`config.mk`:
```
export PLATFORM = ihp-sg13g2
export DESIGN_NAME = capture_sequencer_flat
export DESIGN_NICKNAME = d
export VERILOG_FILES = /design/src/rtl/scope_pkg.sv /design/src/rtl/capture_sequencer_if.sv /design/src/rtl/trig_detect.sv /design/src/rtl/capture_sequencer.sv /design/src/flat_wrapper.sv
export SDC_FILE = /design/constraint.sdc
export NUM_CORES = 1
export LEC_CHECK = 0
export BUFFER_PORTS_ARGS = -buffer_cell sg13g2_buf_2
export CORE_MARGIN = 20
export CORE_UTILIZATION = 55
export DETAILED_ROUTE_END_ITERATION = 7
export PLACE_DENSITY = 0.8
export SYNTH_ARGS = -nofsm -noshare
export SYNTH_HDL_FRONTEND = slang
export SYNTH_HIERARCHICAL = 1
export SYNTH_SLANG_ARGS = --single-unit
```
`constraint.sdc`:
```
create_clock -name sclk -period 5.1 [get_ports sclk]
set_input_delay 1.02 -clock sclk [delete_from_list [all_inputs] [get_ports sclk]]
set_output_delay 1.02 -clock sclk [all_outputs]
set_load 0.02 [all_outputs]
```
`src/rtl/scope_pkg.sv`:
```
// Shared scope definitions: capture FSM state encoding, trigger mode codes and
// the default trace geometry that the VDU trace buffers are built around.
package scope_pkg;

    // Capture sequencer state encoding (also visible on state_o)
    localparam logic [1:0] StIdle    = 2'd0;
    localparam logic [1:0] StArmed   = 2'd1;
    localparam logic [1:0] StCapture = 2'd2;
    localparam logic [1:0] StHoldoff = 2'd3;

    // Trigger modes
    localparam logic [1:0] ModeAuto   = 2'd0;
    localparam logic [1:0] ModeNormal = 2'd1;
    localparam logic [1:0] ModeSingle = 2'd2;
    localparam logic [1:0] ModeStop   = 2'd3;

    // Trace geometry shared with the VDU
    localparam int unsigned DefDepth       = 640;
    localparam int unsigned DefAw          = 10;
    localparam int unsigned DefDw          = 9;
    localparam int unsigned DefAutoTimeout = 2048;
    localparam int unsigned DefHw          = 16;

endpackage

```
`src/rtl/capture_sequencer_if.sv`:
```
// Capture sequencer bundle: sample input, trigger/run control and the trace
// buffer write port.
//   master : sample source / front-panel control side
//   slave  : capture_sequencer
interface capture_sequencer_if
    import scope_pkg::*;
#(
    parameter int unsigned AW = DefAw,
    parameter int unsigned DW = DefDw,
    parameter int unsigned HW = DefHw
);
    // Sample source and control
    logic          sample_valid;
    logic [DW-1:0] ch1_in;
    logic [DW-1:0] ch2_in;
    logic [DW-1:0] trig_level;
    logic          trig_src;
    logic          trig_slope;
    logic [1:0]    mode;
    logic          arm;
    logic          abort;
    logic [HW-1:0] holdoff;
    // Trace buffer write port and status
    logic [AW-1:0] wraddr;
    logic [DW-1:0] wrdata1;
    logic [DW-1:0] wrdata2;
    logic          we;
    logic [1:0]    state_o;
    logic          triggered;
    logic          frame_done;

    modport master (
        output sample_valid, ch1_in, ch2_in, trig_level, trig_src, trig_slope, mode, arm,
               abort, holdoff,
        input  wraddr, wrdata1, wrdata2, we, state_o, triggered, frame_done
    );

    modport slave (
        input  sample_valid, ch1_in, ch2_in, trig_level, trig_src, trig_slope, mode, arm,
               abort, holdoff,
        output wraddr, wrdata1, wrdata2, we, state_o, triggered, frame_done
    );

endinterface

```
`src/rtl/trig_detect.sv`:
```
// Edge trigger detector for the selected channel.
//   sclk, rst : clock, asynchronous active-high reset
//   en_i      : detector armed; while low the history is discarded
//   valid_i   : cur_i is an accepted sample this cycle
//   slope_i   : 0 = rising, 1 = falling
//   cur_i     : current sample of the selected channel (unsigned)
//   level_i   : trigger threshold (unsigned)
//   hit_o     : combinational, high for the accepted sample that crosses the level
module trig_detect #(
    parameter int unsigned DW = 9
) (
    input  logic          sclk,
    input  logic          rst,
    input  logic          en_i,
    input  logic          valid_i,
    input  logic          slope_i,
    input  logic [DW-1:0] cur_i,
    input  logic [DW-1:0] level_i,
    output logic          hit_o
);

    logic [DW-1:0] prev_q;
    logic          prev_valid_q;
    logic          cur_above;
    logic          prev_above;
    logic          crossed;

    // History is dropped whenever disarmed, so the first sample after arming only loads prev.
    always_ff @(posedge sclk or posedge rst) begin
        if (rst) begin
            prev_q       <= '0;
            prev_valid_q <= 1'b0;
        end else if (!en_i) begin
            prev_valid_q <= 1'b0;
        end else if (valid_i) begin
            prev_q       <= cur_i;
            prev_valid_q <= 1'b1;
        end
    end

    always_comb begin
        cur_above  = (cur_i >= level_i);
        prev_above = (prev_q >= level_i);
        crossed    = slope_i ? (prev_above && !cur_above) : (!prev_above && cur_above);
        hit_o      = en_i && valid_i && prev_valid_q && crossed;
    end

endmodule

```
`src/rtl/capture_sequencer.sv`:
```
// Trigger and capture controller for the VDU trace buffers. Waits for a trigger on
// the selected channel (or an auto-mode timeout), writes DEPTH sample pairs at
// addresses 0..DEPTH-1, then skips `holdoff` accepted samples before re-arming.
//   sclk, rst : sampling clock, asynchronous active-high reset
//   cap_io    : sample/control inputs and registered write port (slave modport)
module capture_sequencer
    import scope_pkg::*;
#(
    parameter int unsigned DEPTH        = DefDepth,
    parameter int unsigned AW           = DefAw,
    parameter int unsigned DW           = DefDw,
    parameter int unsigned AUTO_TIMEOUT = DefAutoTimeout,
    parameter int unsigned HW           = DefHw
) (
    input logic                sclk,
    input logic                rst,
    capture_sequencer_if.slave cap_io
);

    localparam int unsigned    TW          = $clog2(AUTO_TIMEOUT) + 1;
    localparam logic [AW-1:0]  LastAddr    = AW'(DEPTH - 1);
    localparam logic [TW-1:0]  TimeoutLast = TW'(AUTO_TIMEOUT - 1);

    logic [1:0]    state_q, state_d;
    logic [1:0]    mode_q, mode_d;
    logic [AW-1:0] addr_q, addr_d;
    logic [TW-1:0] tmo_q, tmo_d;
    logic [HW-1:0] hold_q, hold_d;
    logic [AW-1:0] wraddr_q, wraddr_d;
    logic [DW-1:0] wrdata1_q, wrdata1_d;
    logic [DW-1:0] wrdata2_q, wrdata2_d;
    logic          we_q, we_d;
    logic          trig_q, trig_d;
    logic          done_q, done_d;

    logic          armed;
    logic          trig_hit;
    logic          write;
    logic [DW-1:0] cur_sample;

    assign armed      = (state_q == StArmed);
    assign cur_sample = cap_io.trig_src ? cap_io.ch2_in : cap_io.ch1_in;

    trig_detect #(
        .DW(DW)
    ) u_trig_detect (
        .sclk    (sclk),
        .rst     (rst),
        .en_i    (armed),
        .valid_i (cap_io.sample_valid),
        .slope_i (cap_io.trig_slope),
        .cur_i   (cur_sample),
        .level_i (cap_io.trig_level),
        .hit_o   (trig_hit)
    );

    always_comb begin
        state_d   = state_q;
        mode_d    = mode_q;
        addr_d    = addr_q;
        tmo_d     = tmo_q;
        hold_d    = hold_q;
        wraddr_d  = wraddr_q;
        wrdata1_d = wrdata1_q;
        wrdata2_d = wrdata2_q;
        we_d      = 1'b0;
        trig_d    = trig_q;
        done_d    = 1'b0;
        write     = 1'b0;

        if (cap_io.abort) begin
            // Partial frame stays in the buffer; write data is simply held.
            state_d  = StIdle;
            addr_d   = '0;
            tmo_d    = '0;
            hold_d   = '0;
            wraddr_d = '0;
            trig_d   = 1'b0;
        end else begin
            // The cycle after the final write: announce the frame and park the address.
            if (we_q && (wraddr_q == LastAddr)) begin
                done_d   = 1'b1;
                wraddr_d = '0;
            end

            case (state_q)
                StIdle: begin
                    if (cap_io.arm && (cap_io.mode != ModeStop)) begin
                        state_d = StArmed;
                        mode_d  = cap_io.mode;
                        tmo_d   = '0;
                    end
                end
                StArmed: begin
                    if (cap_io.sample_valid) begin
                        if (trig_hit) begin
                            write   = 1'b1;
                            trig_d  = 1'b1;
                            state_d = StCapture;
                            tmo_d   = '0;
                        end else if (mode_q == ModeAuto) begin
                            if (tmo_q >= TimeoutLast) begin
                                write   = 1'b1;
                                trig_d  = 1'b0;
                                state_d = StCapture;
                                tmo_d   = '0;
                            end else begin
                                tmo_d = tmo_q + 1'b1;
                            end
                        end
                    end
                end
                StCapture: begin
                    write = cap_io.sample_valid;
                end
                default: begin // StHoldoff
                    if (hold_q >= cap_io.holdoff) begin
                        state_d = (mode_q == ModeSingle) ? StIdle : StArmed;
                        hold_d  = '0;
                        tmo_d   = '0;
                    end else if (cap_io.sample_valid) begin
                        hold_d = hold_q + 1'b1;
                    end
                end
            endcase

            // addr_q is always 0 in ARMED, so the starting sample lands at address 0.
            if (write) begin
                we_d      = 1'b1;
                wraddr_d  = addr_q;
                wrdata1_d = cap_io.ch1_in;
                wrdata2_d = cap_io.ch2_in;
                if (addr_q == LastAddr) begin
                    addr_d  = '0;
                    state_d = StHoldoff;
                    hold_d  = '0;
                    trig_d  = 1'b0;
                end else begin
                    addr_d = addr_q + 1'b1;
                end
            end
        end
    end

    always_ff @(posedge sclk or posedge rst) begin
        if (rst) begin
            state_q   <= StIdle;
            mode_q    <= ModeAuto;
            addr_q    <= '0;
            tmo_q     <= '0;
            hold_q    <= '0;
            wraddr_q  <= '0;
            wrdata1_q <= '0;
            wrdata2_q <= '0;
            we_q      <= 1'b0;
            trig_q    <= 1'b0;
            done_q    <= 1'b0;
        end else begin
            state_q   <= state_d;
            mode_q    <= mode_d;
            addr_q    <= addr_d;
            tmo_q     <= tmo_d;
            hold_q    <= hold_d;
            wraddr_q  <= wraddr_d;
            wrdata1_q <= wrdata1_d;
            wrdata2_q <= wrdata2_d;
            we_q      <= we_d;
            trig_q    <= trig_d;
            done_q    <= done_d;
        end
    end

    assign cap_io.wraddr     = wraddr_q;
    assign cap_io.wrdata1    = wrdata1_q;
    assign cap_io.wrdata2    = wrdata2_q;
    assign cap_io.we         = we_q;
    assign cap_io.state_o    = state_q;
    assign cap_io.triggered  = trig_q;
    assign cap_io.frame_done = done_q;

endmodule

```
`src/flat_wrapper.sv`:
```
// flat-port wrapper written by rule: the top's interface ports become plain ports
module capture_sequencer_flat import scope_pkg::*;
#(
    parameter int unsigned DEPTH        = DefDepth,
    parameter int unsigned AW           = DefAw,
    parameter int unsigned DW           = DefDw,
    parameter int unsigned AUTO_TIMEOUT = DefAutoTimeout,
    parameter int unsigned HW           = DefHw
)
  (sclk, rst, cap_io_sample_valid, cap_io_ch1_in, cap_io_ch2_in, cap_io_trig_level, cap_io_trig_src, cap_io_trig_slope, cap_io_mode, cap_io_arm, cap_io_abort, cap_io_holdoff, cap_io_wraddr, cap_io_wrdata1, cap_io_wrdata2, cap_io_we, cap_io_state_o, cap_io_triggered, cap_io_frame_done);
  capture_sequencer_if #(.AW(AW), .DW(DW), .HW(HW)) cap_io_i ();
  input logic sclk;
  input logic rst;
  input wire logic [$bits(cap_io_i.sample_valid)-1:0] cap_io_sample_valid;
  input wire logic [$bits(cap_io_i.ch1_in)-1:0] cap_io_ch1_in;
  input wire logic [$bits(cap_io_i.ch2_in)-1:0] cap_io_ch2_in;
  input wire logic [$bits(cap_io_i.trig_level)-1:0] cap_io_trig_level;
  input wire logic [$bits(cap_io_i.trig_src)-1:0] cap_io_trig_src;
  input wire logic [$bits(cap_io_i.trig_slope)-1:0] cap_io_trig_slope;
  input wire logic [$bits(cap_io_i.mode)-1:0] cap_io_mode;
  input wire logic [$bits(cap_io_i.arm)-1:0] cap_io_arm;
  input wire logic [$bits(cap_io_i.abort)-1:0] cap_io_abort;
  input wire logic [$bits(cap_io_i.holdoff)-1:0] cap_io_holdoff;
  output wire logic [$bits(cap_io_i.wraddr)-1:0] cap_io_wraddr;
  output wire logic [$bits(cap_io_i.wrdata1)-1:0] cap_io_wrdata1;
  output wire logic [$bits(cap_io_i.wrdata2)-1:0] cap_io_wrdata2;
  output wire logic [$bits(cap_io_i.we)-1:0] cap_io_we;
  output wire logic [$bits(cap_io_i.state_o)-1:0] cap_io_state_o;
  output wire logic [$bits(cap_io_i.triggered)-1:0] cap_io_triggered;
  output wire logic [$bits(cap_io_i.frame_done)-1:0] cap_io_frame_done;
  assign cap_io_i.sample_valid = cap_io_sample_valid;
  assign cap_io_i.ch1_in = cap_io_ch1_in;
  assign cap_io_i.ch2_in = cap_io_ch2_in;
  assign cap_io_i.trig_level = cap_io_trig_level;
  assign cap_io_i.trig_src = cap_io_trig_src;
  assign cap_io_i.trig_slope = cap_io_trig_slope;
  assign cap_io_i.mode = cap_io_mode;
  assign cap_io_i.arm = cap_io_arm;
  assign cap_io_i.abort = cap_io_abort;
  assign cap_io_i.holdoff = cap_io_holdoff;
  assign cap_io_wraddr = cap_io_i.wraddr;
  assign cap_io_wrdata1 = cap_io_i.wrdata1;
  assign cap_io_wrdata2 = cap_io_i.wrdata2;
  assign cap_io_we = cap_io_i.we;
  assign cap_io_state_o = cap_io_i.state_o;
  assign cap_io_triggered = cap_io_i.triggered;
  assign cap_io_frame_done = cap_io_i.frame_done;
  capture_sequencer #(.DEPTH(DEPTH), .AW(AW), .DW(DW), .AUTO_TIMEOUT(AUTO_TIMEOUT), .HW(HW)) u_core (.sclk(sclk), .rst(rst), .cap_io(cap_io_i));
endmodule
```
After elaboration in Yosys (flattened, before gate mapping)
Index checks and enable logic that the tools add are counted.
{"block": "totals", "word_cells": 104, "out_inout_bits": 33, "inputBits": 52, "ff_bits": 83}
{"block": "op_classes", "n_reduce_logical": 19, "n_mux": 53, "eq_ne": 11, "add_sub_neg": 3, "bitwise": 1, "order_cmp": 4}
{"cell": "$mux 16", "count": 6}
{"cell": "$mux 12", "count": 7}
{"cell": "$mux 10", "count": 6}
{"cell": "$pmux 12 s3", "count": 1}
{"cell": "$mux 1", "count": 21}
{"cell": "$eq 10x10->1 const B", "count": 2}
{"cell": "$ge 9x9->1", "count": 2}
{"cell": "$mux 2", "count": 9}
{"cell": "$add 16x1->16 const B", "count": 1}
{"cell": "$ge 16x16->1", "count": 1}
{"cell": "$add 12x1->12 const B", "count": 1}
{"cell": "$ge 12x11->1 const B", "count": 1}
{"cell": "$add 10x1->10 const B", "count": 1}
{"cell": "$mux 9", "count": 1}
{"cell": "$logic_and 1x1->1", "count": 7}
{"cell": "$ne 2x2->1 const B", "count": 3}
{"cell": "$pmux 2 s3", "count": 1}
{"cell": "$reduce_and 5->1", "count": 1}
{"cell": "$eq 2x2->1 const B", "count": 2}
{"cell": "$logic_not 2->1", "count": 2}
{"cell": "$ne 4x2->1 const B", "count": 1}
{"cell": "$reduce_and 2->1", "count": 2}
{"cell": "$reduce_bool 4->1", "count": 1}
{"cell": "$ne 3x2->1 const B", "count": 1}
{"cell": "9 further kinds", "count": 10}

Depth between registers and ports, before layout
Gate-level depths: netlist of run 1.
{"block": "logic_depth", "depth_word": 12, "depth_mapped": 17}

Modules after synthesis
Netlist of run 1, hierarchy kept.
{"mod": "capture_sequencer", "cells_each": 415, "n_inst": 1, "seq_area_each_um2": 3527.2, "area_each_um2": 7124.5}
{"mod": "trig_detect", "cells_each": 87, "n_inst": 1, "seq_area_each_um2": 489.9, "area_each_um2": 1280.9}

Least setup slack after synthesis of run 1
No wires, ideal clock.
{"block": "synth_timing", "kind": "input port to flip-flop", "start": "input cap_io_trig_src", "end": "register u_core.addr_q[7]", "arrival_time_ns": 2.927, "setup_time_ns": 0.125, "required_time_ns": 4.975, "path_slack_ns": 2.049, "stages": 15, "cell_sequence": "buf_1 > mux2_1 > nand2b_1 > a221oi_1 > nor4_1 > nor4_1 > nand4_1 > nand2b_1 > nand3b_1 > a21o_1 > o21ai_1 > buf_2 > nand4_1 > or3_1 > a21oi_2"}
{"block": "synth_between", "elab_chain_cells": 11, "elab_cells_between_ends": 12, "cone_classes": "1 x order compare; 6 x mux; 5 x reduce/logical"}
{"element": "start: declaration", "line": "flat_wrapper.sv:18", "source": "input wire logic [$bits(cap_io_i.trig_src)-1:0] cap_io_trig_src;"}
{"element": "$mux 9 (*)", "line": "capture_sequencer.sv:42", "source": "assign cur_sample = cap_io.trig_src ? cap_io.ch2_in : cap_io.ch1_in;"}
{"element": "net u_core.cur_sample[0]", "line": "capture_sequencer.sv:39", "source": "logic [DW-1:0] cur_sample;"}
{"element": "$ge 9x9->1 (*)", "line": "trig_detect.sv:42", "source": "cur_above = (cur_i >= level_i);"}
{"element": "$logic_not 1->1", "line": "trig_detect.sv:44", "source": "crossed = slope_i ? (prev_above && !cur_above) : (!prev_above && cur_above);"}
{"element": "$logic_and 1x1->1", "line": "trig_detect.sv:44"}
{"element": "$mux 1 (*)", "line": "trig_detect.sv:44"}
{"element": "$logic_and 1x1->1 (*)", "line": "trig_detect.sv:45", "source": "hit_o = en_i && valid_i && prev_valid_q && crossed;"}
{"element": "net u_core.trig_hit", "line": "capture_sequencer.sv:37", "source": "logic trig_hit;"}
{"element": "$mux 1 (*)", "line": "capture_sequencer.sv:96", "source": "if (trig_hit) begin"}
{"element": "$mux 1 (*)", "line": "capture_sequencer.sv:95", "source": "if (cap_io.sample_valid) begin"}
{"element": "$pmux 1 s2 (*)", "line": "capture_sequencer.sv:86", "source": "case (state_q)"}
{"element": "$mux 1 (*)", "line": "capture_sequencer.sv:71", "source": "if (cap_io.abort) begin"}
{"element": "$reduce_bool 2->1 (no source line) (*)"}
{"element": "end signal: assignment", "line": "capture_sequencer.sv:161", "source": "addr_q <= addr_d;"}
{"element": "end: declaration", "line": "capture_sequencer.sv:26", "source": "logic [AW-1:0] addr_q, addr_d;"}
The timed path passes the listed nets; every way through them passes the cells marked *. The select of a mux whose other input is x is not followed.
A chain may end at the register's enable or synchronous reset.

Worst setup path after layout of run 1
{"block": "layout_timing", "start": "input cap_io_trig_src", "end": "register u_core.wrdata1_q[2] (netlist: u_core/cap_io.wrdata1[2])"}
{"block": "layout_between", "elab_chain_cells": 11, "elab_cells_between_ends": 12, "cone_classes": "1 x order compare; 6 x mux; 5 x reduce/logical"}
{"element": "$mux 9 (*)", "line": "capture_sequencer.sv:42"}
{"element": "net u_core.cur_sample[0]", "line": "capture_sequencer.sv:39"}
{"element": "$ge 9x9->1 (*)", "line": "trig_detect.sv:42"}
{"element": "$logic_not 1->1", "line": "trig_detect.sv:44"}
{"element": "$logic_and 1x1->1", "line": "trig_detect.sv:44"}
{"element": "$mux 1 (*)", "line": "trig_detect.sv:44"}
{"element": "$logic_and 1x1->1 (*)", "line": "trig_detect.sv:45"}
{"element": "net u_core.trig_hit", "line": "capture_sequencer.sv:37"}
{"element": "$mux 1 (*)", "line": "capture_sequencer.sv:96"}
{"element": "$mux 1 (*)", "line": "capture_sequencer.sv:95"}
{"element": "$pmux 1 s2 (*)", "line": "capture_sequencer.sv:86"}
{"element": "$mux 1 (*)", "line": "capture_sequencer.sv:71"}
{"element": "$reduce_and 2->1 (no source line) (*)"}
{"element": "end signal: assignment", "line": "capture_sequencer.sv:165", "source": "wrdata1_q <= wrdata1_d;"}
{"element": "end: declaration", "line": "capture_sequencer.sv:30", "source": "logic [DW-1:0] wrdata1_q, wrdata1_d;"}
Marks and branches as above.

==> results.py, run 1 <==
metrics = {
    "timing": {
        "rsz0062_at_grt": "no",
        "worst_slew_pin_slew_ns": 0.334,
        "drv_fanout": 1,
        "period_minus_slack_ns": 3.34,
        "setup_violations": 0,
        "setup_tns_ns": 0,
        "timing.fmax_ghz": 0.300,
        "clock_skew_ns": 0.00474,
        "hold_ws_ns": 0.302,
        "min_period_over_period_pct": 65.4,
        "maxSlewHeadroom_pct": 86.7,
        "hold_viol_final": 0,
        "slew_viol_final": 0,
    },
    "cells_and_area": {
        "area_growth_pct": 13.7,
        "drive_gt1_share_pct": 19.0,
        "nFillCells": 710,
        "nets": 660,
        "num_antenna_cells": 0,
    },
    "die": {
        "die_h_um": 164,
        "ios": 85,
        "taps": 0,
        "start_util_pct": 58.2,
        "die_width_um": 164,
        "dieArea_um2": 26800,
        "fp-row-count": 31,
        "core_um2": 14500,
    },
    "synthesis": {
        "synth_top_area_share_pct": 47.8,
        "yosysWarnings": 5,
        "synth.largest_area_cell": "dfrbpq_1",
        "syn_area_um2": 8410,
        "ys_top_cells_by_area": "dfrbpq_1 48%, mux2_1 7.8%, nand2_1 3.4%",
        "synthCells": 502,
        "syn-num-nets": 554,
        "ys_ff_latch": 82,
        "avgSynthCellArea_um2": 16.7,
        "yosysSeqAreaShare_pct": 47.8,
        "synth.distinct_cells": 38,
    },
    "power_and_ir_drop": {
        "power_density_nw_per_um2": 159,
        "p_switching_uw": 271,
        "p_seq_share_pct": 62.6,
        "p_leak_uw": 0.360,
        "ir_drop_uv": 2820,
        "p_int_uw": 1240,
        "clkPwrFrac_pct": 27.7,
        "combPwrFrac_pct": 9.7,
        "p_sw_share_pct": 17.9,
    },
    "clock_tree": {
        "cts_buffers": 17,
        "postCtsSetupBuffers": 0,
        "cts_tree": "built",
        "insertion_delay_ns": 0.33,
        "clock-sinks": 82,
        "ctsResizeCount": 0,
        "h-tree-depth": 4,
        "ctsHoldBuffers": 0,
        "clkSlewWorstSetupHoldPaths_ns": 0.03,
        "cts_buffer_depth": 2,
        "cts-root-buf": "buf_4",
    },
    "status": {
        "outcome": "finished with violations",
        "violations": "max-fanout violations",
    },
    "route": {
        "drt_iter0_markers": 192,
        "first_pass_iters": 4,
        "ant_nets": 0,
        "vias": 3927,
        "metal2Wirelength_mm": 9.03,
        "wirelength_mm": 16.2,
        "wl_metal3_mm": 6.93,
        "wl_per_cell_um": 26.2,
        "vias_per_cell": 6.33,
        "wl_metal4_um": 279,
        "drcViolationCount": 0,
    },
    "grt": {
        "grt_usage_pct": 8.32,
        "antenna_found_initial": 0,
        "first_global_vias": 3987,
        "grt_max_degree": 17,
        "grt_overflow_total": 0,
        "grt_pass1_wl_mm": 25.5,
    },
    "placed_design": {
        "place_congestion": 0.509,
        "dpl.hpwl_mm": 13.2,
        "portBuffers": 84,
    },
    "setup_path": {
        "crit_slowest_cell": "nor2_1",
        "cp_common_cell": "buf_1",
        "cp-start-kind": "input pin",
        "path_buf_inv": 4,
        "crit_chain": "buf_2 > buf_1 > mux2_1 > nand2b_1 > a221oi_1 > nor4_1 > nor4_1 > nand4_1 > nand2b_1 > nand3b_1 > nand2_1 > a22oi_1 > nor2_1 > buf_1 > buf_1 > mux2_1",
        "endpoint_kind": "flip-flop",
        "required_ns": 5.32,
        "cpPeakStageDelay_ns": 0.27,
        "critical_path_class": "input pin to flip-flop",
        "worstPathArrival_ns": 3.55,
        "critPathMaxFanout": 8,
        "cp_top_family": "simple AND/OR/NAND/NOR gates",
    },
    "worst_hold_path": {
        "min_path_type": "flip-flop to flip-flop",
    },
    "flow_run": {
        "max_cap_violations": 0,
    },
}
## cells in the mapped netlist (all sizes together)
| cell | number |
|---|---|
| a21o | 10 |
| a21oi | 29 |
| a221oi | 13 |
| a22oi | 19 |
| and2 | 9 |
| and3 | 7 |
| and4 | 6 |
| buf | 25 |
| dfrbpq | 82 |
| inv | 50 |
| mux2 | 37 |
| nand2 | 39 |
| nand2b | 28 |
| nand3 | 7 |
| nand3b | 2 |
| nand4 | 13 |
| nor2 | 22 |
| nor2b | 16 |
| nor3 | 22 |
| nor4 | 11 |
| o21ai | 28 |
| or2 | 2 |
| or3 | 2 |
| or4 | 2 |
| xnor2 | 12 |
| xor2 | 9 |
## layer usage
metal   up-vias  GRT usage, %  part of all wire (%)
Metal5        -             0                     0
Metal4        0             0                   1.7
Metal3       77          12.8                    43
Metal2     1806          21.5                    56
Metal1     2044             -                     -
## worst paths after layout
check / from / endpoint / slack [ns] / cells past startpoint
worst max register to register: u_core/u_trig_detect/prev_q[0] / u_core/cap_io.wrdata1[2] / 2.68 / 13
worst max-delay path: cap_io_trig_src / u_core/cap_io.wrdata1[2] / 1.76 / 16
worst min register to register: u_core/hold_q[6] / u_core/hold_q[6] / 0.30 / 2
worst min-delay path: u_core/hold_q[6] / u_core/hold_q[6] / 0.30 / 2
min in group asynchronous: rst / u_core/u_trig_detect/prev_q[6] / 1.01 / 2
max in group asynchronous: rst / u_core/hold_q[15] / 3.24 / 5
## worst reg2reg max path: cells and delay by family, from the launching register on
kind,cells,stage delay (ns)
compound gates,4,0.58
mux,1,0.19
flops,1,0.18
simple gates,6,0.93
buf+inv,2,0.41
## flip-flops by register name, indices dropped and copies added (netlist names)
| register | cells |
|---|---|
| u_core/u_trig_detect/prev_q | 9 |
| u_core/cap_io.state_o | 2 |
| u_core/u_trig_detect/prev_valid_q | 1 |
| u_core/cap_io.triggered | 1 |
| u_core/tmo_q | 11 |
| u_core/cap_io.wraddr | 10 |
| u_core/cap_io.wrdata2 | 9 |
| u_core/cap_io.we | 1 |
| u_core/cap_io.frame_done | 1 |
| u_core/mode_q | 2 |
| u_core/addr_q | 10 |
| u_core/hold_q | 16 |
| u_core/cap_io.wrdata1 | 9 |
## logic make-up (layout without fill, tap and decap cells)
group	Yosys count	count (layout)	synth area share, %
xor+xnor	21	21	3.63
compound gates	99	99	12.6
mux	37	37	8.01
simple gates	188	188	21.2
buf+inv	75	193	6.78
flops	82	82	47.8
## final cells by class
type / count / area, µm² / area share [%]
Multi-Input combinational cell: 345 / 3820 / 40.0
Clock inverter: 14 / 76.2 / 0.797
Timing Repair Buffer: 112 / 965 / 10.1
Clock buffer: 17 / 392 / 4.10
Sequential cell: 82 / 4020 / 42.0
Inverter: 50 / 287 / 3.00
## power groups by stage
stage	Combinational [µW]	Clock, µW	Sequential, µW
final	147	420	948
after detailed placement	145	0	957
after CTS	146	423	948
after floorplan	93.7	0	958
after global placement	141	0	956
after global routing	161	450	951
## metrics by stage
stage | util (%) | setup slack (ns) | power [µW] | std cells | area, µm²
final | 66.1 | 1.76 | 1520 | 620 | 9560
after global routing | 66.1 | 1.60 | 1560 | 620 | 9560
after CTS | 66.1 | 1.80 | 1520 | 620 | 9560
after detailed placement | 62.9 | 1.44 | 1100 | 589 | 9090
after global placement | 62.9 | 1.62 | 1100 | 589 | 9090
after floorplan | - | 2.05 | 1050 | 502 | 8410
## layout by cell type (no fill, tap or decap), types with 3 or more instances in the layout
cell type  count
xnor2_1       12
nor2_1        20
o21ai_1       28
nand4_1       13
buf_1         28
and3_1         7
nand2b_1      28
a221oi_1      13
nor3_1        17
xor2_1         9
nor2b_1       14
dfrbpq_1      82
buf_2         84
nor3_2         5
and4_1         5
a22oi_1       19
mux2_1        36
a21oi_1       26
buf_8         16
nand2_1       39
nor4_1        10
and2_1         9
nand3_1        7
a21oi_2        3
a21o_1        10
inv_1         62
(Power assumes the default switching activity.)
==> inputs of run 2 (changes only) <==
--- a/config.mk
+++ b/config.mk
@@ -5,6 +5,7 @@
 export SDC_FILE = /design/constraint.sdc
 export NUM_CORES = 1
 export LEC_CHECK = 0
+export ABC_AREA = 1
 export BUFFER_PORTS_ARGS = -buffer_cell sg13g2_buf_2
 export CORE_MARGIN = 20
 export CORE_UTILIZATION = 55
==> constraint.sdc (replaced) <==
create_clock -name sclk -period 3.11 [get_ports sclk]
set_input_delay 0.622 -clock sclk [delete_from_list [all_inputs] [get_ports sclk]]
set_output_delay 0.622 -clock sclk [all_outputs]
set_load 0.02 [all_outputs]
==> run 2 against run 1 <==
Compared with the run above: final cell count up 14%; sequential cell count is the same; die area decreased by 0.18%; worst hold slack worse by 0.0073 ns; the run still ends with max-fanout violations unresolved; synthesized cell count rose by 15%; total power rose by 98%; clock-buffer cell count is the same; register-to-register slack got worse by 1.6 ns; wire length fell by 3.4%; critical path type unchanged; first-iteration DRC count increased by 17%; sequential share of layout area fell by 0.14 points.
==> results.py, run 2 <==
metrics = {
    "status": {
        "outcome": "finished with violations",
        "violations": "max-fanout violations",
    },
    "synthesis": {
        "synth-xor-area-share_pct": 0.692,
        "ys_top_cells_by_count": "107 x nand2_1, 94 x inv_1, 82 x dfrbpq_1",
        "syn_area_um2": 8390,
        "synth_compound_area_share_pct": 7.96,
        "muxShareOfSynthArea_pct": 5.76,
        "yosysWarnings": 5,
        "synth_top_area_share_pct": 47.9,
        "synthCells": 577,
        "syn-num-nets": 629,
        "synth.largest_area_cell": "dfrbpq_1",
        "yosys.area_share.simple_pct": 28.1,
        "avgSynthCellArea_um2": 14.5,
        "yosysSeqAreaShare_pct": 47.9,
        "ys_top_cells_by_area": "dfrbpq_1 48%, nand2_1 9.3%, inv_1 6.1%",
        "ys_dominant_reg_cell": "dfrbpq_1",
        "ys_ff_latch": 82,
        "synth_most_common_cell": "nand2_1",
        "synth.distinct_cells": 28,
        "synth_comb_area_leader": "simple AND/OR/NAND/NOR gates",
    },
    "power_and_ir_drop": {
        "p_leak_uw": 0.348,
        "clkPwrFrac_pct": 22.8,
        "p_int_uw": 2320,
        "ir_drop_uv": 7370,
        "p_sw_share_pct": 22.6,
        "p_switching_uw": 676,
        "power_density_nw_per_um2": 312,
        "combPwrFrac_pct": 18.0,
        "p_seq_share_pct": 59.2,
    },
    "timing": {
        "slew_viol_final": 0,
        "setup_violations": 0,
        "worst_slew_pin_slew_ns": 0.350,
        "setup_tns_ns": 0,
        "rsz0062_at_grt": "no",
        "clock_skew_ns": 0.00518,
        "maxSlewHeadroom_pct": 86.0,
        "min_period_over_period_pct": 79.9,
        "hold_ws_ns": 0.295,
        "timing.fmax_ghz": 0.403,
        "period_minus_slack_ns": 2.48,
        "drv_fanout": 1,
        "hold_viol_final": 0,
    },
    "setup_path": {
        "cpPeakStageDelay_ns": 0.25,
        "crit_chain": "buf_2 > buf_1 > mux2_1 > inv_1 > nor2_1 > nor4_1 > a21oi_1 > nand2_1 > nand2_1 > nor2_2 > inv_1 > nor2_1 > a21oi_1 > nand2_2 > nand2_2 > nor2_2 > buf_1 > mux2_2",
        "critPathMaxFanout": 8,
        "critical_path_class": "input pin to flip-flop",
        "crit_slowest_cell": "buf_1",
        "worstPathArrival_ns": 2.70,
        "endpoint_kind": "flip-flop",
        "cp_top_family": "simple AND/OR/NAND/NOR gates",
        "cp-start-kind": "input pin",
        "path_buf_inv": 5,
        "required_ns": 3.32,
    },
    "placed_design": {
        "dpl.hpwl_mm": 12.7,
        "place_congestion": 0.503,
        "place_area_um2": 9120,
        "portBuffers": 84,
    },
    "route": {
        "ant_nets": 0,
        "wirelength_mm": 15.7,
        "wl_per_cell_um": 22.2,
        "vias": 3978,
        "drcViolationCount": 0,
        "first_pass_iters": 4,
        "vias_per_cell": 5.63,
        "drt_iter0_markers": 224,
    },
    "grt": {
        "first_global_vias": 4080,
        "grt_overflow_total": 0,
        "grt_pass1_wl_mm": 25.3,
        "grt_max_degree": 17,
        "antenna_found_initial": 0,
        "grt_usage_pct": 8.17,
    },
    "cells_and_area": {
        "top_register": "u_core/hold_q",
        "largest_reg_flops": 16,
        "drive_gt1_share_pct": 22.0,
        "final_common_cell": "inv_1",
        "final_cell_mix": "108 x inv_1, 107 x nand2_1, 84 x buf_2, 82 x dfrbpq_1, 60 x nor2_1",
        "nets": 746,
        "num_antenna_cells": 0,
        "reg.largest.list": "u_core/hold_q (16), u_core/tmo_q (11)",
        "multi_input_area_um2": 3560,
        "finalInstanceArea_um2": 9590,
        "area_growth_pct": 14.3,
        "final-seq-area_um2": 4020,
        "nFillCells": 739,
    },
    "clock_tree": {
        "ctsResizeCount": 0,
        "cts_buffer_depth": 2,
        "insertion_delay_ns": 0.33,
        "cts_tree": "built",
        "postCtsSetupBuffers": 0,
        "ctsHoldBuffers": 0,
        "h-tree-depth": 4,
        "cts-root-buf": "buf_4",
        "clock-sinks": 82,
        "cts_buffers": 17,
        "clkSlewWorstSetupHoldPaths_ns": 0.03,
    },
    "die": {
        "fp-row-count": 31,
        "die_width_um": 163,
        "die_h_um": 163,
        "dieArea_um2": 26700,
        "core_um2": 14400,
        "taps": 0,
        "ios": 85,
        "start_util_pct": 58.2,
    },
    "worst_hold_path": {
        "min_path_type": "flip-flop to flip-flop",
    },
    "flow_run": {
        "max_cap_violations": 0,
    },
}
## run 2: changes by cell type in the layout (fill, tap and decap cells not counted), sizes merged, moves of 10 or more
cell    change
mux2       -11
inv        +51
a21oi      -11
nor2       +46
a221oi     -13
nand2b     -23
nand2      +95
a21o       -10
o21ai      +12
nand3      +15
## run 2: logic make-up after synthesis
kind of cell	count (synthesis)
buffers and inverters	115
AO/OA/AOI/OAI	71
multiplexers	26
flip-flops	82
AND/OR/NAND/NOR	279
XOR/XNOR	4
## run 2: worst register-to-register path: stages (launching register included)
cell	delay, ns
dfrbpq_1	0.23
inv_1	0.07
nor2_1	0.14
nand2_1	0.22
nor2_1	0.09
nand2_1	0.08
nor2_2	0.06
inv_1	0.05
nor2_1	0.09
a21oi_1	0.06
nand2_2	0.06
nand2_2	0.08
nor2_2	0.17
buf_1	0.25
mux2_2	0.22
## run 2: area by class of cell
cell class | count | area share, %
Sequential cell | 82 | 41.9
Multi-Input combinational cell | 380 | 37.1
Timing Repair Buffer | 112 | 10.1
Inverter | 101 | 6.02
Clock buffer | 17 | 4.09
Clock inverter | 14 | 0.795
## run 2: worst paths after layout
kind	startpoint	end	slack, ns	cells after the start
setup / recovery	cap_io_trig_src	u_core/cap_io.wrdata1[4]	0.63	18
hold / removal	u_core/tmo_q[10]	u_core/tmo_q[10]	0.30	2
setup reg to reg	u_core/cap_io.state_o[0]	u_core/cap_io.wrdata1[4]	1.09	14
hold reg to reg	u_core/tmo_q[10]	u_core/tmo_q[10]	0.30	2
max in group asynchronous	rst	u_core/hold_q[2]	1.84	5
min in group asynchronous	rst	u_core/u_trig_detect/prev_q[8]	0.58	2
## run 2: power by group through the flow
| stage | registers (µW) | logic, µW | clock network, µW |
|---|---|---|---|
| final | 1770 | 538 | 683 |
| after CTS | 1770 | 542 | 694 |
| after floorplan | 1820 | 301 | 0 |
| after detailed placement | 1790 | 537 | 0 |
| after global routing | 1780 | 595 | 736 |
| after global placement | 1780 | 523 | 0 |
## run 2: routing by layer
layer	track usage, %	vias up	wire, µm
Metal1	-	2140	-
Metal2	22.3	1783	9210
Metal3	11.7	55	6190
Metal4	0	0	282
Metal5	0	-	0
## run 2: metrics by stage
| step | utilization [%] | worst slack (ns) | power, µW | cells |
|---|---|---|---|---|
| 2_1_floorplan | - | 0.676 | 2120 | 577 |
| 3_3_place_gp | 63.3 | 0.415 | 2300 | 675 |
| 3_5_place_dp | 63.3 | 0.318 | 2320 | 675 |
| 4_1_cts | 66.6 | 0.640 | 3010 | 706 |
| 5_1_grt | 66.6 | 0.388 | 3110 | 706 |
| 6_report | 66.6 | 0.626 | 2990 | 706 |
==> inputs of run 3 (changes only) <==
--- a/config.mk
+++ b/config.mk
@@ -5,7 +5,7 @@
 export SDC_FILE = /design/constraint.sdc
 export NUM_CORES = 1
 export LEC_CHECK = 0
-export ABC_AREA = 1
+export ABC_AREA = 0
 export BUFFER_PORTS_ARGS = -buffer_cell sg13g2_buf_2
 export CORE_MARGIN = 20
 export CORE_UTILIZATION = 55
==> constraint.sdc (replaced) <==
create_clock -name sclk -period 2.56 [get_ports sclk]
set_input_delay 0.512 -clock sclk [delete_from_list [all_inputs] [get_ports sclk]]
set_output_delay 0.512 -clock sclk [all_outputs]
set_load 0.02 [all_outputs]
==> run 3 against run 2 <==
Compared with the run above: the flow still finishes with violations (max-fanout violations); clock skew shrank 0.0022 ns; non-clock buffer count up 15; combinational power fell by 44%; setup slack worse by 0.38 ns; final cell count down 10%; first-iteration DRC count shrank 4.0%; critical path depth is 2 lower; via count is 1.1% higher; sequential power rose by 7%; highest routed layer unchanged.
==> results.py, run 3 (same netlist as run 1, synthesis figures left out) <==
metrics = {
    "clock_tree": {
        "postCtsSetupBuffers": 0,
        "insertion_delay_ns": 0.33,
        "cts_buffers": 17,
        "cts_buffer_depth": 2,
        "cts_tree": "built",
        "h-tree-depth": 4,
        "cts-root-buf": "buf_4",
        "ctsHoldBuffers": 0,
        "clkSlewWorstSetupHoldPaths_ns": 0.03,
        "ctsResizeCount": 0,
        "clock-sinks": 82,
    },
    "die": {
        "start_util_pct": 58.2,
        "die_h_um": 164,
        "taps": 0,
        "core_um2": 14500,
        "fp-row-count": 31,
        "die_width_um": 164,
        "dieArea_um2": 26800,
        "ios": 85,
    },
    "timing": {
        "min_period_over_period_pct": 90.6,
        "worst_slew_pin_slew_ns": 0.318,
        "slew_viol_final": 0,
        "clock_skew_ns": 0.00302,
        "drv_fanout": 1,
        "rsz0062_at_grt": "no",
        "hold_viol_final": 0,
        "timing.fmax_ghz": 0.431,
        "maxSlewHeadroom_pct": 87.3,
        "period_minus_slack_ns": 2.32,
        "setup_violations": 0,
    },
    "power_and_ir_drop": {
        "p_int_uw": 2480,
        "ir_drop_uv": 5140,
        "p_seq_share_pct": 62.7,
        "p_switching_uw": 532,
        "clkPwrFrac_pct": 27.3,
        "p_sw_share_pct": 17.6,
        "power_density_nw_per_um2": 310,
        "p_leak_uw": 0.351,
        "combPwrFrac_pct": 9.9,
    },
    "route": {
        "vias": 4020,
        "drcViolationCount": 0,
        "first_pass_iters": 4,
        "wl_per_cell_um": 25.6,
        "vias_per_cell": 6.33,
        "ant_nets": 0,
        "drt_iter0_markers": 215,
        "wirelength_mm": 16.2,
    },
    "grt": {
        "use_metal4_pct": 0.0514,
        "first_global_vias": 4132,
        "grt_usage_pct": 8.37,
        "metal2_usage_pct": 21.7,
        "grt_max_degree": 17,
        "grt_overflow_total": 0,
        "metal3_usage_pct": 12.8,
        "top_usage_layer": "Metal2",
        "grt_pass1_wl_mm": 25.9,
        "antenna_found_initial": 0,
    },
    "cells_and_area": {
        "top_register": "u_core/hold_q",
        "finalInstanceArea_um2": 9720,
        "nFillCells": 715,
        "drive_gt1_share_pct": 19.7,
        "nets": 675,
        "reg.largest.list": "u_core/hold_q (16), u_core/tmo_q (11)",
        "largest_reg_flops": 16,
        "final_common_cell": "buf_2",
        "final_cell_mix": "88 x buf_2, 82 x dfrbpq_1, 62 x inv_1, 39 x nand2_1",
        "multi_input_area_um2": 3820,
        "area_growth_pct": 15.6,
        "num_antenna_cells": 0,
        "instances_no_fill": 635,
        "final-seq-area_um2": 4020,
    },
    "setup_path": {
        "reg2reg_depth": 13,
        "required_ns": 2.76,
        "cp-startpoint": "cap_io_trig_src",
        "critPathMaxFanout": 7,
        "critical_path_class": "input pin to flip-flop",
        "timing.rr.start": "u_core/cap_io.state_o[1]",
        "cp-start-kind": "input pin",
        "endpoint_kind": "flip-flop",
        "worstPathArrival_ns": 2.52,
        "regToRegSetupSlack_ns": 0.52,
    },
    "flow_run": {
        "max_cap_violations": 0,
    },
    "placed_design": {
        "dp_cells": 604,
        "place_area_um2": 9250,
        "portBuffers": 84,
        "place_congestion": 0.496,
        "dpl.hpwl_mm": 13.1,
    },
    "worst_hold_path": {
        "min_delay_path_depth": 2,
        "min_path_type": "flip-flop to flip-flop",
        "min_from": "u_core/hold_q[4]",
    },
    "status": {
        "outcome": "finished with violations",
        "violations": "max-fanout violations",
    },
}
run 3: metal layers:
metal / up-vias / wire length, µm
Metal1: 2068 / -
Metal4: 0 / 499
Metal5: - / 0
Metal2: 1856 / 8850
Metal3: 96 / 6890
run 3: layout make-up:
type                    instances  share of cell area, %
inverters                      50                   2.95
clock buffers                  17                   4.03
clock inverters                14                  0.784
flip-flops and latches         82                   41.3
repair buffers                127                   11.6
multi-input cells             345                   39.3
run 3: path summary, 6_finish.rpt:
| kind | end |
|---|---|
| min reg2reg | u_core/hold_q[4] |
| min in group asynchronous | u_core/cap_io.wrdata1[7] |
| max in group asynchronous | u_core/cap_io.wrdata2[4] |
| max reg2reg | u_core/addr_q[4] |
| min | u_core/hold_q[4] |
| max | u_core/addr_q[4] |
run 3: worst max-delay path: stages:
cell,delay [ns]
buf_2,0.11
buf_2,0.12
mux2_1,0.20
a221oi_1,0.20
nor4_1,0.09
nor4_1,0.16
nand4_1,0.14
nand2b_1,0.09
nand3b_1,0.11
a21o_1,0.13
o21ai_1,0.08
buf_1,0.14
and2_1,0.15
nand2_1,0.09
xor2_1,0.11
nor2_1,0.08
run 3: stage by stage:
| stage | setup WS, ns | utilization (%) | power, µW | hold WS (ns) | setup TNS (ns) |
|---|---|---|---|---|---|
| final | 0.242 | 67.3 | 3010 | 0.306 | 0 |
| after global routing | 0.0254 | 67.3 | 3110 | 0.331 | 0 |
| after CTS | 0.262 | 67.3 | 3030 | 0.305 | 0 |
| after detailed placement | -0.0722 | 64.0 | 2200 | 0.294 | -1.10 |
| after global placement | 0.0263 | 64.0 | 2190 | 0.290 | 0 |
| after floorplan | 0.0167 | - | 2100 | 0.273 | 0 |
run 3: power groups by stage:
stage / combinational (µW) / sequential (µW) / clock (µW)
detailed placement: 294 / 1910 / 0
floorplan: 187 / 1910 / 0
global route: 327 / 1900 / 891
CTS: 299 / 1890 / 838
global placement: 288 / 1900 / 0
finish: 299 / 1890 / 824
